`config.mk`:
```
export PLATFORM = asap7
export DESIGN_NAME = video_timing_monitor
export DESIGN_NICKNAME = d
export VERILOG_FILES = /design/src/rtl/video_timing_monitor.sv
export SDC_FILE = /design/constraint.sdc
export NUM_CORES = 1
export LEC_CHECK = 0
export BUFFER_PORTS_ARGS = -buffer_cell BUFx2_ASAP7_75t_R
export CORE_AREA = 0.5 0.5 15.7 15.9
export CORNER = BC
export CTS_CLUSTER_SIZE = 14
export DETAILED_ROUTE_END_ITERATION = 10
export DIE_AREA = 0 0 16.2 16.4
export HOLD_SLACK_MARGIN = 6.0
export PLACE_DENSITY = 0.85
export SLEW_MARGIN = 10
export SYNTH_ARGS = -nofsm -noshare
export SYNTH_HDL_FRONTEND = slang
export SYNTH_SLANG_ARGS = --single-unit
```
`constraint.sdc`:
```
# times in ps, capacitances in fF
create_clock -name clk -period 997 [get_ports clk]
set_input_delay 99.7 -clock clk [delete_from_list [all_inputs] [get_ports clk]]
set_output_delay 99.7 -clock clk [all_outputs]
set_load 3 [all_outputs]
```
`src/rtl/video_timing_monitor.sv`:
```
// video_timing_monitor
//   Checks an incoming video timing stream (hsync/vsync/de/pixel) against a
//   fixed raster. Each phase of a frame has a required symbol, an expected
//   length and an exit symbol. Any deviation flags the phase that broke and
//   drops the monitor back to SEARCH. A frame that completes cleanly pulses
//   frame_done and publishes the sum of its active pixels.
//
// Ports
//   clk            sole clock, one pixel per rising edge
//   rst            asynchronous active-high reset
//   hsync, vsync   sync inputs, polarity set by SYNC_POL
//   de             active-high data enable
//   pixel          pixel data, valid while de is high
//   err_clear      clears err_flags (sticky error bits)
//   locked         last frame clean and no error since
//   frame_done     one-cycle pulse per clean frame
//   frame_count    number of frame_done pulses (wraps)
//   frame_checksum pixel sum of the last clean frame
//   err_flags      [0]VSYNC [1]V_BP [2]HSYNC [3]H_BP [4]ACTIVE [5]H_FP [6]V_FP [7]OVERLAP
//   err_count      number of errors, saturating
module video_timing_monitor #(
    parameter int H_ACTIVE = 1024,
    parameter int H_FP     = 24,
    parameter int H_SYNC   = 136,
    parameter int H_BP     = 160,
    parameter int V_ACTIVE = 768,
    parameter int V_FP     = 3,
    parameter int V_SYNC   = 6,
    parameter int V_BP     = 29,
    parameter int SYNC_POL = 0,
    parameter int DATA_W   = 24
) (
    input  logic              clk,
    input  logic              rst,
    input  logic              hsync,
    input  logic              vsync,
    input  logic              de,
    input  logic [DATA_W-1:0] pixel,
    input  logic              err_clear,
    output logic              locked,
    output logic              frame_done,
    output logic [15:0]       frame_count,
    output logic [31:0]       frame_checksum,
    output logic [7:0]        err_flags,
    output logic [15:0]       err_count
);

    localparam int H_TOTAL = H_ACTIVE + H_FP + H_SYNC + H_BP;

    localparam logic [23:0] LEN_VSYNC  = 24'(V_SYNC * H_TOTAL);
    localparam logic [23:0] LEN_VBP    = 24'(V_BP * H_TOTAL - H_SYNC - H_BP - H_FP);
    localparam logic [23:0] LEN_HSYNC  = 24'(H_SYNC);
    localparam logic [23:0] LEN_HBP    = 24'(H_BP);
    localparam logic [23:0] LEN_ACTIVE = 24'(H_ACTIVE);
    localparam logic [23:0] LEN_HFP    = 24'(H_FP);
    localparam logic [23:0] LEN_VFP    = 24'(H_FP + V_FP * H_TOTAL);
    localparam logic [9:0]  LAST_LINE  = 10'(V_ACTIVE);
    localparam logic        POL        = (SYNC_POL != 0);

    // State codes double as the err_flags bit index of that phase.
    localparam logic [2:0] ST_VSYNC  = 3'd0;
    localparam logic [2:0] ST_VBP    = 3'd1;
    localparam logic [2:0] ST_HSYNC  = 3'd2;
    localparam logic [2:0] ST_HBP    = 3'd3;
    localparam logic [2:0] ST_ACTIVE = 3'd4;
    localparam logic [2:0] ST_HFP    = 3'd5;
    localparam logic [2:0] ST_VFP    = 3'd6;
    localparam logic [2:0] ST_SEARCH = 3'd7;

    localparam logic [2:0] SYM_I = 3'd0;
    localparam logic [2:0] SYM_V = 3'd1;
    localparam logic [2:0] SYM_H = 3'd2;
    localparam logic [2:0] SYM_D = 3'd3;
    localparam logic [2:0] SYM_X = 3'd4;

    // Registered input samples, stored as "asserted" regardless of polarity.
    logic              hs_reg, vs_reg, de_reg;
    logic [DATA_W-1:0] pix_reg;
    logic              valid_reg;   // low only for the reset-value sample
    logic              armed_reg;   // previous live sample was not S_V

    logic [2:0]  state_reg, state_next;
    logic [23:0] cnt_reg, cnt_next;
    logic [9:0]  line_reg;
    logic [31:0] acc_reg;

    logic [2:0]  sym, req_sym, exit_sym, exit_state;
    logic [23:0] exp_len;
    logic [9:0]  line_inc;
    logic [7:0]  err_set;
    logic        exit_ok, enter_vsync, frame_ok, acc_add;
    logic [31:0] pix_ext;

    assign line_inc = line_reg + 10'd1;
    assign pix_ext  = 32'(pix_reg);

    always_comb begin
        case ({vs_reg, hs_reg, de_reg})
            3'b000:  sym = SYM_I;
            3'b100:  sym = SYM_V;
            3'b010:  sym = SYM_H;
            3'b001:  sym = SYM_D;
            default: sym = SYM_X;
        endcase
    end

    // Per-phase rule table.
    always_comb begin
        req_sym    = SYM_I;
        exit_sym   = SYM_I;
        exp_len    = 24'd1;
        exit_state = ST_SEARCH;
        case (state_reg)
            ST_VSYNC:  begin req_sym = SYM_V; exit_sym = SYM_I; exp_len = LEN_VSYNC;  exit_state = ST_VBP;    end
            ST_VBP:    begin req_sym = SYM_I; exit_sym = SYM_H; exp_len = LEN_VBP;    exit_state = ST_HSYNC;  end
            ST_HSYNC:  begin req_sym = SYM_H; exit_sym = SYM_I; exp_len = LEN_HSYNC;  exit_state = ST_HBP;    end
            ST_HBP:    begin req_sym = SYM_I; exit_sym = SYM_D; exp_len = LEN_HBP;    exit_state = ST_ACTIVE; end
            ST_ACTIVE: begin
                req_sym    = SYM_D;
                exit_sym   = SYM_I;
                exp_len    = LEN_ACTIVE;
                // The line counter advances on this exit, so test its next value.
                exit_state = (line_inc == LAST_LINE) ? ST_VFP : ST_HFP;
            end
            ST_HFP:    begin req_sym = SYM_I; exit_sym = SYM_H; exp_len = LEN_HFP;    exit_state = ST_HSYNC;  end
            ST_VFP:    begin req_sym = SYM_I; exit_sym = SYM_V; exp_len = LEN_VFP;    exit_state = ST_VSYNC;  end
            default:   begin end
        endcase
    end

    // Phase decision on the registered sample.
    always_comb begin
        state_next  = state_reg;
        cnt_next    = cnt_reg;
        err_set     = 8'h00;
        exit_ok     = 1'b0;
        enter_vsync = 1'b0;
        frame_ok    = 1'b0;
        if (valid_reg) begin
            if (state_reg == ST_SEARCH) begin
                if (sym == SYM_V && armed_reg) begin
                    state_next  = ST_VSYNC;
                    cnt_next    = 24'd1;
                    enter_vsync = 1'b1;
                end
            end else if (sym == SYM_X) begin
                err_set[7] = 1'b1;
            end else if (sym == req_sym && cnt_reg != exp_len) begin
                cnt_next = cnt_reg + 24'd1;
            end else if (sym == exit_sym && cnt_reg == exp_len) begin
                exit_ok    = 1'b1;
                state_next = exit_state;
                cnt_next   = 24'd1;
                if (state_reg == ST_VFP) begin
                    enter_vsync = 1'b1;
                    frame_ok    = 1'b1;
                end
            end else begin
                err_set[state_reg] = 1'b1;
            end
            if (err_set != 8'h00) begin
                state_next = ST_SEARCH;
                cnt_next   = 24'd0;
            end
        end
    end

    // Covers the first pixel (accepted on the HBP exit) and the rest of the line.
    assign acc_add = (sym == SYM_D) && (state_next == ST_ACTIVE);

    always_ff @(posedge clk or posedge rst) begin
        if (rst) begin
            hs_reg         <= 1'b0;
            vs_reg         <= 1'b0;
            de_reg         <= 1'b0;
            pix_reg        <= '0;
            valid_reg      <= 1'b0;
            armed_reg      <= 1'b0;
            state_reg      <= ST_SEARCH;
            cnt_reg        <= 24'd0;
            line_reg       <= 10'd0;
            acc_reg        <= 32'd0;
            locked         <= 1'b0;
            frame_done     <= 1'b0;
            frame_count    <= 16'd0;
            frame_checksum <= 32'd0;
            err_flags      <= 8'h00;
            err_count      <= 16'd0;
        end else begin
            hs_reg    <= (hsync == POL);
            vs_reg    <= (vsync == POL);
            de_reg    <= de;
            pix_reg   <= pixel;
            valid_reg <= 1'b1;
            armed_reg <= valid_reg && (sym != SYM_V);

            state_reg <= state_next;
            cnt_reg   <= cnt_next;

            if (enter_vsync) begin
                line_reg <= 10'd0;
            end else if (exit_ok && state_reg == ST_ACTIVE) begin
                line_reg <= line_inc;
            end

            if (enter_vsync) begin
                acc_reg <= 32'd0;
            end else if (acc_add) begin
                acc_reg <= acc_reg + pix_ext;
            end

            frame_done <= frame_ok;
            if (frame_ok) begin
                frame_count    <= frame_count + 16'd1;
                frame_checksum <= acc_reg;
                locked         <= 1'b1;
            end

            err_flags <= (err_clear ? 8'h00 : err_flags) | err_set;
            if (err_set != 8'h00) begin
                locked <= 1'b0;
                if (err_count != 16'hFFFF) begin
                    err_count <= err_count + 16'd1;
                end
            end
        end
    end

endmodule

```
Word level (Yosys, flattened, before mapping) --
Index checks and enable logic that the tools add are counted.
Word-level totals: output and inout bits 74, bits in registers 172, logic and storage cells 116
Cells by class: reduce and logical (&&, ||, !) cells 18, muxes and demuxes 49, eq/ne operators 23, bitwise logic cells 3, add/subtract/negate cells 5, magnitude comparators 2
Operators with widths (count):
- 2-to-1 mux 24 bit | 6
- one-hot mux 16 bit (7 select lines) | 1
- 2-to-1 mux 32 bit | 2
- 2-to-1 mux 8 bit | 6
- adder 16 x 1 -> 16 bit, second input constant | 2
- adder 32 x 24 -> 32 bit | 1
- adder 24 x 1 -> 24 bit, second input constant | 1
- equality test 24 bit | 1
- != test 24 bit | 1
- equality test 3 bit, second input constant | 7
- 2-to-1 mux 3 bit | 7
- 2-to-1 mux 10 bit | 2
- 2-to-1 mux 1 bit | 18
- one-hot mux 3 bit (6 select lines) | 1
- != test 16 bit, second input constant | 1
- nonzero test 8 bit | 2
- equality test 3 x 2 -> 1 bit, second input constant | 4
- one-hot mux 2 bit (3 select lines) | 2
- one-hot mux 3 bit (4 select lines) | 1
- adder 10 x 1 -> 10 bit, second input constant | 1
- equality test 10 bit, second input constant | 1
- equality test 3 x 1 -> 1 bit, second input constant | 3
- OR 8 bit | 1
- logical AND 1 bit | 7
- other kinds (15) | 21

Longest topological paths before layout --
Gate-level depths: netlist of run 1.
word-level depth 17, mapped depth 15

Worst setup path after synthesis of run 1 --
OpenSTA, ideal clock, no wires.
path kind register -> register, start point reg state_reg[0], end point reg acc_reg[22], arrival time 334.1 ps, stages on the path, launching flop included 14, setup slack 647.6 ps, buffers on the path 4, data required time 981.7 ps, period minus slack after synthesis 349.4 ps, library setup time 15.3 ps, path through DFFASRHQNx1 BUFx6f BUFx3 OR4x1 AO221x1 OR4x1 AO21x1 AOI221x1 INVx3 OR3x1 BUFx6f BUFx12f OR3x1 NAND3x1
On the way: longest elaborated chain between the ends 16, elaborated cells on any way between the ends 48
RTL lines:
- start, declared | line 82 | logic [2:0] state_reg, state_next;
- start signal, assigned | line 197 | state_reg <= state_next;
- branches (longest 12 deep; another with equality test 24 bit)
- 2-to-1 mux 3 bit * | line 139 | if (valid_reg) begin
- named net state_next[0] | line 82
- equality test 3 bit * | line 169 | assign acc_add = (sym == SYM_D) && (state_next == ST_ACTIVE);
- logical AND 1 bit * | line 169
- nonzero test 2 bit (no line) *
- end signal, assigned | line 209 | acc_reg <= acc_reg + pix_ext;
- end, declared | line 85 | logic [31:0] acc_reg;
Mark *: on every way through the listed nets, which the timed path passes. The select of a mux whose other input is x is not followed. A chain may end at the register's enable or synchronous reset.

Worst setup path after layout of run 1 --
start point reg state_reg[0], end point reg frame_count[15]
On the way: longest elaborated chain between the ends 10, elaborated cells on any way between the ends 24
RTL lines:
- branches (longest 8 deep; another with equality test 24 bit)
- 2-to-1 mux 1 bit * | line 140 | if (state_reg == ST_SEARCH) begin
- 2-to-1 mux 1 bit * | line 139
- end signal, assigned | line 214 | frame_count <= frame_count + 16'd1;
- end, declared | line 42 | output logic [15:0] frame_count,
Mark *: on every way between the ends.

==> results of run 1 <==
per-layer routing:
metal	global-route usage (%)	vias to the layer above
M1	-	3739
M2	28.7	5617
M3	27.1	631
M4	2.57	106
M5	2.94	0
M6	0	0
M7	0	-
power by group through the flow:
stage | combinational, W | sequential, W | clock [W]
finish | 0.000360 | 0.000279 | 0.000236
global route | 0.000373 | 0.000282 | 0.000245
CTS | 0.000358 | 0.000279 | 0.000237
detailed placement | 0.000355 | 0.000283 | 0
global placement | 0.000352 | 0.000282 | 0
floorplan | 0.000370 | 0.000245 | 0
cell usage after synthesis, types with 8 or more instances:
master       count
XNOR2x2         45
OR4x1           19
MAJx2           19
AO21x1          57
INVx1          129
AND3x1          53
OA21x2          57
AND2x2          34
XOR2x2          37
DFFASRHQNx1    172
OR2x2           43
OAI22x1          8
OAI21x1         32
OA211x2         11
OR5x1           14
OR3x1           64
AND4x1          10
AO221x1         11
BUFx2           39
NAND2x1         57
NOR2x1          36
cells by family after synthesis:
logic type               synth area share, %
flip-flops                              44.1
buffers and inverters                   6.91
adder cells (fa/ha/maj)                 1.83
XOR/XNOR                                8.90
AND/OR/NAND/NOR                         21.6
other                                 0.0296
AO/OA/AOI/OAI                           16.6
area by class of cell:
type | count | share of cell area, %
sequential | 172 | 38.8
clock buffer | 21 | 2.49
inverter | 132 | 3.51
timing repair buffer | 105 | 4.74
tap | 112 | 1.94
clock inverter | 11 | 1.06
tie | 173 | 4.50
multi-input combinational | 660 | 43.0
critical path, stage by stage, from the launching register on:
cell         delay (ps)
DFFASRHQNx1          94
INVx1                41
OA21x2               24
OR3x1                28
AOI211x1             21
AND4x1               74
NAND2x1              68
OR5x1                51
OR3x1                33
OR3x1                25
XNOR2x2              21
stage by stage:
step	power, W	hold WS [ps]	area, µm²	util, %	cells
floorplan	0.000614	37.0	155	-	1185
CTS	0.000874	32.1	168	73.4	1385
finish	0.000875	31.8	168	73.6	1386
global route	0.000901	29.3	168	73.6	1386
detailed placement	0.000638	39.0	162	70.8	1353
global placement	0.000633	39.1	162	70.8	1353
final timing paths:
path                         startpoint         endpoint  slack [ps]  cells past startpoint
min in group asynchronous           rst       pix_reg[2]          44                      2
max in group asynchronous           rst      acc_reg[20]         797                      4
max reg2reg                state_reg[0]  frame_count[15]         475                     10
min                            pixel[6]       pix_reg[6]          32                      1
min reg2reg                err_flags[4]     err_flags[4]          39                      1
max                        state_reg[0]  frame_count[15]         475                     10
==> flow_summary.ini, run 1 <==
[outcome]
status = completed

[final_layout]
nets = 1292
layout-drive-gt1-share_pct = 31.4
seqCellArea_um2 = 65.2
area_growth_pct = 13.8
diodes = 0
fillers = 1129
multi_input_area_um2 = 72.3
layout_commonest_cell = TIEHIx1
mostFrequentLayoutCells = TIEHIx1, DFFASRHQNx1, INVx1

[pwr]
p_seq_share_pct = 31.9
p_int_w = 0.000519
p_switching_w = 0.000356
combPwrFrac_pct = 41.1
swShare_pct = 40.7
power.share.clock_pct = 27.0
ir_drop_mv = 1.79
power_density_nw_per_um2 = 5210
leakage_nw = 89.4

[route]
drc = 0
vias = 10100
drtIter0Drc = 235
ant_nets = 0
m4_length_um = 233
routedWlPerCell_um = 1.93
vias_per_cell = 7.28
m2Wirelength_um = 907
firstDrtPassIters = 4
wl_m3_um = 1460
wl_um = 2680
routed.top_layer = M5

[critical_path]
cp_max_fo = 26
worst_setup_path_start_kind = flop
required_ps = 1047
path_class = flop to flop
critPathArrivalTime_ps = 571
cp-end-kind = flop

[timing]
slew_viol_final = 0
timing.final.ws_setup_ps = 475
finalClockSkew_ps = 6.44
period_share_pct = 52.3
slew_headroom_pct = 40.7
worst_pin_slew_ps = 190
final-setup-viol-count = 0
rsz0062_at_grt = false
final.setup.tns_ps = 0
hold_violations = 0
fmax_mhz = 1920
finalCriticalPeriod_ps = 522

[floorplanning]
pin_count = 104
design.core.area_um2 = 229
start_util_pct = 64.6
chipHeight_um = 16.4
rows = 56
die-area_um2 = 266
die_w_um = 16.2

[yosys]
synthTopCellsByArea = DFFASRHQNx1, XNOR2x2, XOR2x2
yosysTopAreaCell = DFFASRHQNx1
synth_cell_types = 46
ys_seq_elements = 172
avgSynthCellArea_um2 = 0.146
yosys_warnings = 1
async_flop_share_pct = 100
yosysSeqAreaShare_pct = 44.1
synth.cell_area_um2 = 148
synthFlopType = DFFASRHQNx1
synth_top_area_share_pct = 44.1
syn_inst = 1013

[clock_tree]
ctsResizeCount = 0
cts_setup_buffers = 0
cts_buffer_depth = 2
cts_root_buf = BUFx4
path_clk_slew_ps = 14
cts_tree = done
cts_buffers = 17
htreeDepth = 4
cts_hold_buf = 0
clock-sinks = 172
clkLatencyLatePin_ps = 66

[hold_path]
hold_class = input port to flop

[place]
io_buffers = 103
hpwlAfterDp_um = 1920
dp_slack_ps = 497
gp_congestion = 0.593

[grt]
grt_pass1_wl_um = 4350
grt_pass1_vias = 9222
grt_max_degree = 137
grt-ovfl-total = 0
track_usage_pct = 12.5

[job]
drv_cap = 0
No activity file was read; power rests on OpenSTA's default activity.
==> inputs of run 2 (changes only) <==
- ABC_AREA: unset -> 1
- CORE_AREA: 0.5 0.5 15.7 15.9 -> 0.5 0.5 16.9 17.1
- DIE_AREA: 0 0 16.2 16.4 -> 0 0 17.4 17.6
- PLACE_DENSITY: 0.85 -> 0.8
- clock period: 997 -> 480 ps (I/O delays scaled with it)
==> run 2 against run 1 <==
  * Sequential power is 89% higher
  * Global-route usage decreased by 0.48 points
  * First-iteration DRC count decreased by 1.7%
  * Count of clock-buffer cells in the layout down 1
  * Non-clock buffer count rose by 92
  * Largest power group unchanged
==> flow_summary.ini, run 2 <==
[yosys]
yosysTopAreaCell = DFFASRHQNx1
yosysMostFrequentCell = INVx1
synth_cell_types = 39
yosys.area_share.xor_xnor_pct = 8.41
synth_comb_area_leader = simple AND/OR/NAND/NOR gates
ys_seq_elements = 172
synth_compound_area_share_pct = 16.1
synth_adder_area_share_pct = 0.126
ys_top_cells_by_count = INVx1, DFFASRHQNx1, NAND2x1, NOR2x1, OAI21x1
synth_top_area_share_pct = 40.2
yosysSeqAreaShare_pct = 40.2
yosys.area_share.simple_pct = 27.5
avgSynthCellArea_um2 = 0.135
syn_inst = 1199
synthFlopType = DFFASRHQNx1
synthTopCellsByArea = DFFASRHQNx1, NAND2x1, NOR2x1
yosys_warnings = 1
async_flop_share_pct = 100
synth.cell_area_um2 = 162

[final_layout]
layout_commonest_cell = INVx1
nets = 1587
fillers = 1370
layout-drive-gt1-share_pct = 27.1
area_growth_pct = 17.3
diodes = 0
mostFrequentLayoutCells = INVx1, BUFx2, TIEHIx1
fin_area_um2 = 190

[floorplanning]
chipHeight_um = 17.6
design.core.area_um2 = 269
die_w_um = 17.4
pin_count = 104
rows = 61
die-area_um2 = 306
start_util_pct = 60.3

[clock_tree]
clkLatencyLatePin_ps = 65
cts_tree = done
cts_root_buf = BUFx4
ctsResizeCount = 0
cts_buffers = 17
cts_buffer_depth = 2
path_clk_slew_ps = 15
htreeDepth = 4
cts_setup_buffers = 0
clock-sinks = 172

[route]
vias = 11100
drc = 0
routed.top_layer = M5
m4_length_um = 279
firstDrtPassIters = 4
vias_per_cell = 6.60
wl_m3_um = 1470
drtIter0Drc = 231
wl_um = 2920
m2Wirelength_um = 1120
ant_nets = 0
routedWlPerCell_um = 1.73

[timing]
fmax_mhz = 2150
slew_headroom_pct = 44.4
final.setup.tns_ps = 0
finalCriticalPeriod_ps = 464
hold_ws_ps = 13.2
hold_violations = 0
rsz0062_at_grt = false
worst_pin_slew_ps = 178
final-setup-viol-count = 0
slew_viol_final = 0
period_share_pct = 96.7
finalClockSkew_ps = 5.23

[place]
hpwlAfterDp_um = 2190
io_buffers = 103
placed_area_um2 = 179
gp_congestion = 0.596

[pwr]
power_density_nw_per_um2 = 10800
leakage_nw = 102
ir_drop_mv = 4.66

[grt]
track_usage_pct = 12.1
grt_pass1_wl_um = 4880
grt-ovfl-total = 0
grt_pass1_vias = 10400
grt_max_degree = 77

[critical_path]
cp_max_fo = 21
cp-end-kind = flop
critPathArrivalTime_ps = 511
path_class = flop to flop
worst_setup_path_start_kind = flop
required_ps = 527

[job]
drv_cap = 0

[hold_path]
hold_class = input port to async pin

[outcome]
status = completed
run 2: logic make-up (layout without fill, tap and decap cells):
kind of cell,Yosys count,after routing
and+or+nand+nor,454,454
buffers and inverters,244,440
AOI/OAI and AO/OA,242,242
DFF,172,172
xor gates and xnor gates,85,85
adders and majority gates,1,1
other,1,173
run 2: final cells by class:
cell class	instances	area (µm²)	area share, %
clock inverter	10	1.20	0.629
clock buffer	20	3.95	2.08
timing repair buffer	197	14.7	7.74
multi-input combinational	782	84.4	44.4
tie	173	7.57	3.98
inverter	213	9.42	4.96
sequential	172	65.2	34.3
tap	122	3.56	1.87
run 2: per-stage QoR:
step           utilization, %  std cells  setup WS [ps]  total power [W]
2_1_floorplan               -       1371            147          0.00148
3_3_place_gp             66.6       1577           36.9          0.00156
3_5_place_dp             66.6       1577           32.9          0.00157
4_1_cts                  70.7       1688           22.3          0.00205
5_1_grt                  70.7       1689           1.95          0.00212
6_report                 70.7       1689           15.8          0.00205
run 2: final timing paths:
kind / start / to / slack [ps] / cells past startpoint
min: rst / err_count[3] / 13 / 3
max: state_reg[1] / acc_reg[23] / 16 / 14
max in group asynchronous: rst / err_flags[6] / 348 / 4
max reg2reg: state_reg[1] / acc_reg[23] / 16 / 14
min in group clk: pixel[4] / pix_reg[4] / 17 / 4
min reg2reg: acc_reg[1] / acc_reg[1] / 38 / 1
run 2: repair_timing:
item,CTS,global route
hold buffers,81,1
setup endpoints to repair,0,0
endpoints found under the hold margin,51,1
run 2: layer usage:
layer  GRT usage (%)  vias to the layer above
M6                 0                        0
M7                 0                        -
M3              24.7                      641
M5              2.70                        0
M4              2.50                       63
M2              29.4                     6140
M1                 -                     4298
run 2: critical path, stage by stage, from the launching register on:
cell and delay [ps]:
DFFASRHQNx1 84, NOR2x2 33, NAND2x2 26, XOR2x2 31
NAND2x1 15, INVx1 9, NAND2x1 9, NOR2x1 13
NAND3x2 24, NOR2x2 31, AOI21x1 40, INVx3 32
AOI21x1 23, INVx2 40, OAI21x1 17
run 2: power breakdown:
| part | total (W) | switching (W) | internal [W] | leakage [nW] |
|---|---|---|---|---|
| clock network | 0.000465 | 0.000221 | 0.000244 | 4.51 |
| registers | 0.000528 | 0.0000823 | 0.000445 | 18.0 |
| logic | 0.00106 | 0.000627 | 0.000431 | 79.7 |
==> inputs of run 3 (changes only) <==
--- a/config.mk
+++ b/config.mk
@@ -15,3 +15,3 @@
 export HOLD_SLACK_MARGIN = 6.0
-export PLACE_DENSITY = 0.8
+export PLACE_DENSITY_LB_ADDON = 0.2
 export SLEW_MARGIN = 10
==> constraint.sdc (replaced) <==
# times in ps, capacitances in fF
create_clock -name clk -period 480 [get_ports clk]
set_input_delay 96 -clock clk [delete_from_list [all_inputs] [get_ports clk]]
set_output_delay 96 -clock clk [all_outputs]
set_load 3 [all_outputs]
==> run 3 against run 2 <==
  * Utilization is 1.9 points lower
  * First-iteration DRC count decreased by 5.2%
  * Global-route usage down 0.53 points
  * Wire length is 3.1% lower
  * Sequential share of layout area grew 0.96 points
  * Largest power group unchanged
  * Highest routed layer unchanged
==> flow_summary.ini, run 3 (synthesis gave the netlist of run 2 again) <==
[outcome]
status = completed

[clock_tree]
cts_buffers = 17
htreeDepth = 4
clkLatencyLatePin_ps = 64
cts_hold_buf = 0
cts_tree = done
cts_setup_buffers = 0
cts_buffer_depth = 2
ctsResizeCount = 0
cts_root_buf = BUFx4
clock-sinks = 172
path_clk_slew_ps = 17

[hold_path]
worstHoldPathCells = 1
holdCritStartpoint = pixel[5]
holdPathEnd = pix_reg[5]
hold_class = input port to flop

[pwr]
leakage_nw = 98.5
ir_drop_mv = 4.58
power_density_nw_per_um2 = 11000

[timing]
period_share_pct = 92.4
final.setup.tns_ps = 0
worst_pin_slew_ps = 150
fmax_mhz = 2250
finalClockSkew_ps = 5.12
final-setup-viol-count = 0
hold_violations = 0
rsz0062_at_grt = false
slew_headroom_pct = 53.2
finalCriticalPeriod_ps = 444
slew_viol_final = 0

[critical_path]
cp_max_fo = 21
required_ps = 527
slowest_delay_ps = 84
cp-end-kind = flop
worst_setup_path_start_kind = flop
reg2reg_setup_slack_ps = 36
r2r_start = state_reg[0]
r2r_end = acc_reg[23]
cp_slowest_cell = DFFASRHQNx1
critPathArrivalTime_ps = 490
path_class = flop to flop
path_cells = INVx2 -> NAND2x2 -> XOR2x2 -> NAND2x1 -> INVx1 -> NAND2x1 -> NOR2x1 -> NAND3x2 -> NOR2x2 -> AOI21x1 -> INVx3 -> AOI21x1 -> INVx2 -> OAI21x1
reg2reg_depth = 14

[final_layout]
diodes = 0
layout_commonest_cell = INVx1
fillers = 1444
area_growth_pct = 14.1
fin_util_pct = 68.8
seqCellArea_um2 = 65.2
layout-drive-gt1-share_pct = 23.0
mostFrequentLayoutCells = INVx1, TIEHIx1, DFFASRHQNx1
fin_area_um2 = 185
multi_input_area_um2 = 84.4
nets = 1504

[grt]
track_usage_pct = 11.5
grt_pass1_vias = 9791
grt_pass1_wl_um = 4630
grt_max_degree = 73
grt-ovfl-total = 0

[job]
drv_cap = 0

[route]
drtIter0Drc = 219
ant_nets = 0
wl_um = 2830
vias = 10700
vias_per_cell = 6.65
routedWlPerCell_um = 1.76
drc = 0
firstDrtPassIters = 4

[floorplanning]
start_util_pct = 60.3
rows = 61
die_w_um = 17.4
design.core.area_um2 = 269
pin_count = 104
chipHeight_um = 17.6
die-area_um2 = 306

[place]
io_buffers = 103
placed_area_um2 = 179
hpwlAfterDp_um = 2150
gp_congestion = 0.590
[run 3: cell count changes in the layout (fill, tap and decap cells not counted), sizes merged]
cell	delta
BUF	-84
CKINVDC	+4
INV	-2
[run 3: worst max-delay path by stage]
stage,startpoint,end,slack [ps],depth (start not counted)
after CTS,state_reg[0],acc_reg[23],39,14
after global placement,state_reg[0],acc_reg[23],50,14
final,state_reg[0],acc_reg[23],36,14
after floorplan,state_reg[2],acc_reg[0],147,16
after detailed placement,state_reg[0],acc_reg[23],45,14
after global routing,state_reg[0],acc_reg[18],18,14
[run 3: cell type report]
type | count | share of cell area (%)
Tap cell | 122 | 1.92
Tie cell | 173 | 4.09
Inverter | 213 | 5.10
Clock inverter | 12 | 1.25
Sequential cell | 172 | 35.3
Timing Repair Buffer | 114 | 4.71
Multi-Input combinational cell | 782 | 45.7
Clock buffer | 19 | 1.99
[run 3: worst max-delay path: cells and delay by family (launching register included)]
kind,cells,cell delay (ps)
AND/OR/NAND/NOR,6,112
buffers and inverters,4,112
flip-flops,1,84
AO/OA/AOI/OAI,3,73
XOR/XNOR,1,32
[run 3: metal layers]
layer	track usage (%)	wire length [µm]	up-vias
M7	0	0	-
M4	3.03	297	62
M2	29.7	1120	5900
M5	2.03	42	0
M3	22.2	1370	599
M1	-	-	4133
M6	0	0	0
[run 3: power breakdown]
| part | internal, W | leakage (nW) | switching [W] |
|---|---|---|---|
| registers | 0.000445 | 18.0 | 0.0000876 |
| logic | 0.000422 | 76.1 | 0.000616 |
| clock network | 0.000233 | 4.48 | 0.000233 |
[run 3: stage by stage]
step                hold WS (ps)  setup WS, ps  power (W)  cells
floorplan                   36.9           147    0.00148   1371
global placement            38.3          49.9    0.00157   1576
detailed placement          38.5          45.1    0.00157   1576
CTS                         28.1          39.4    0.00204   1607
global route                24.0          18.0    0.00210   1607
finish                      28.7          36.3    0.00204   1607
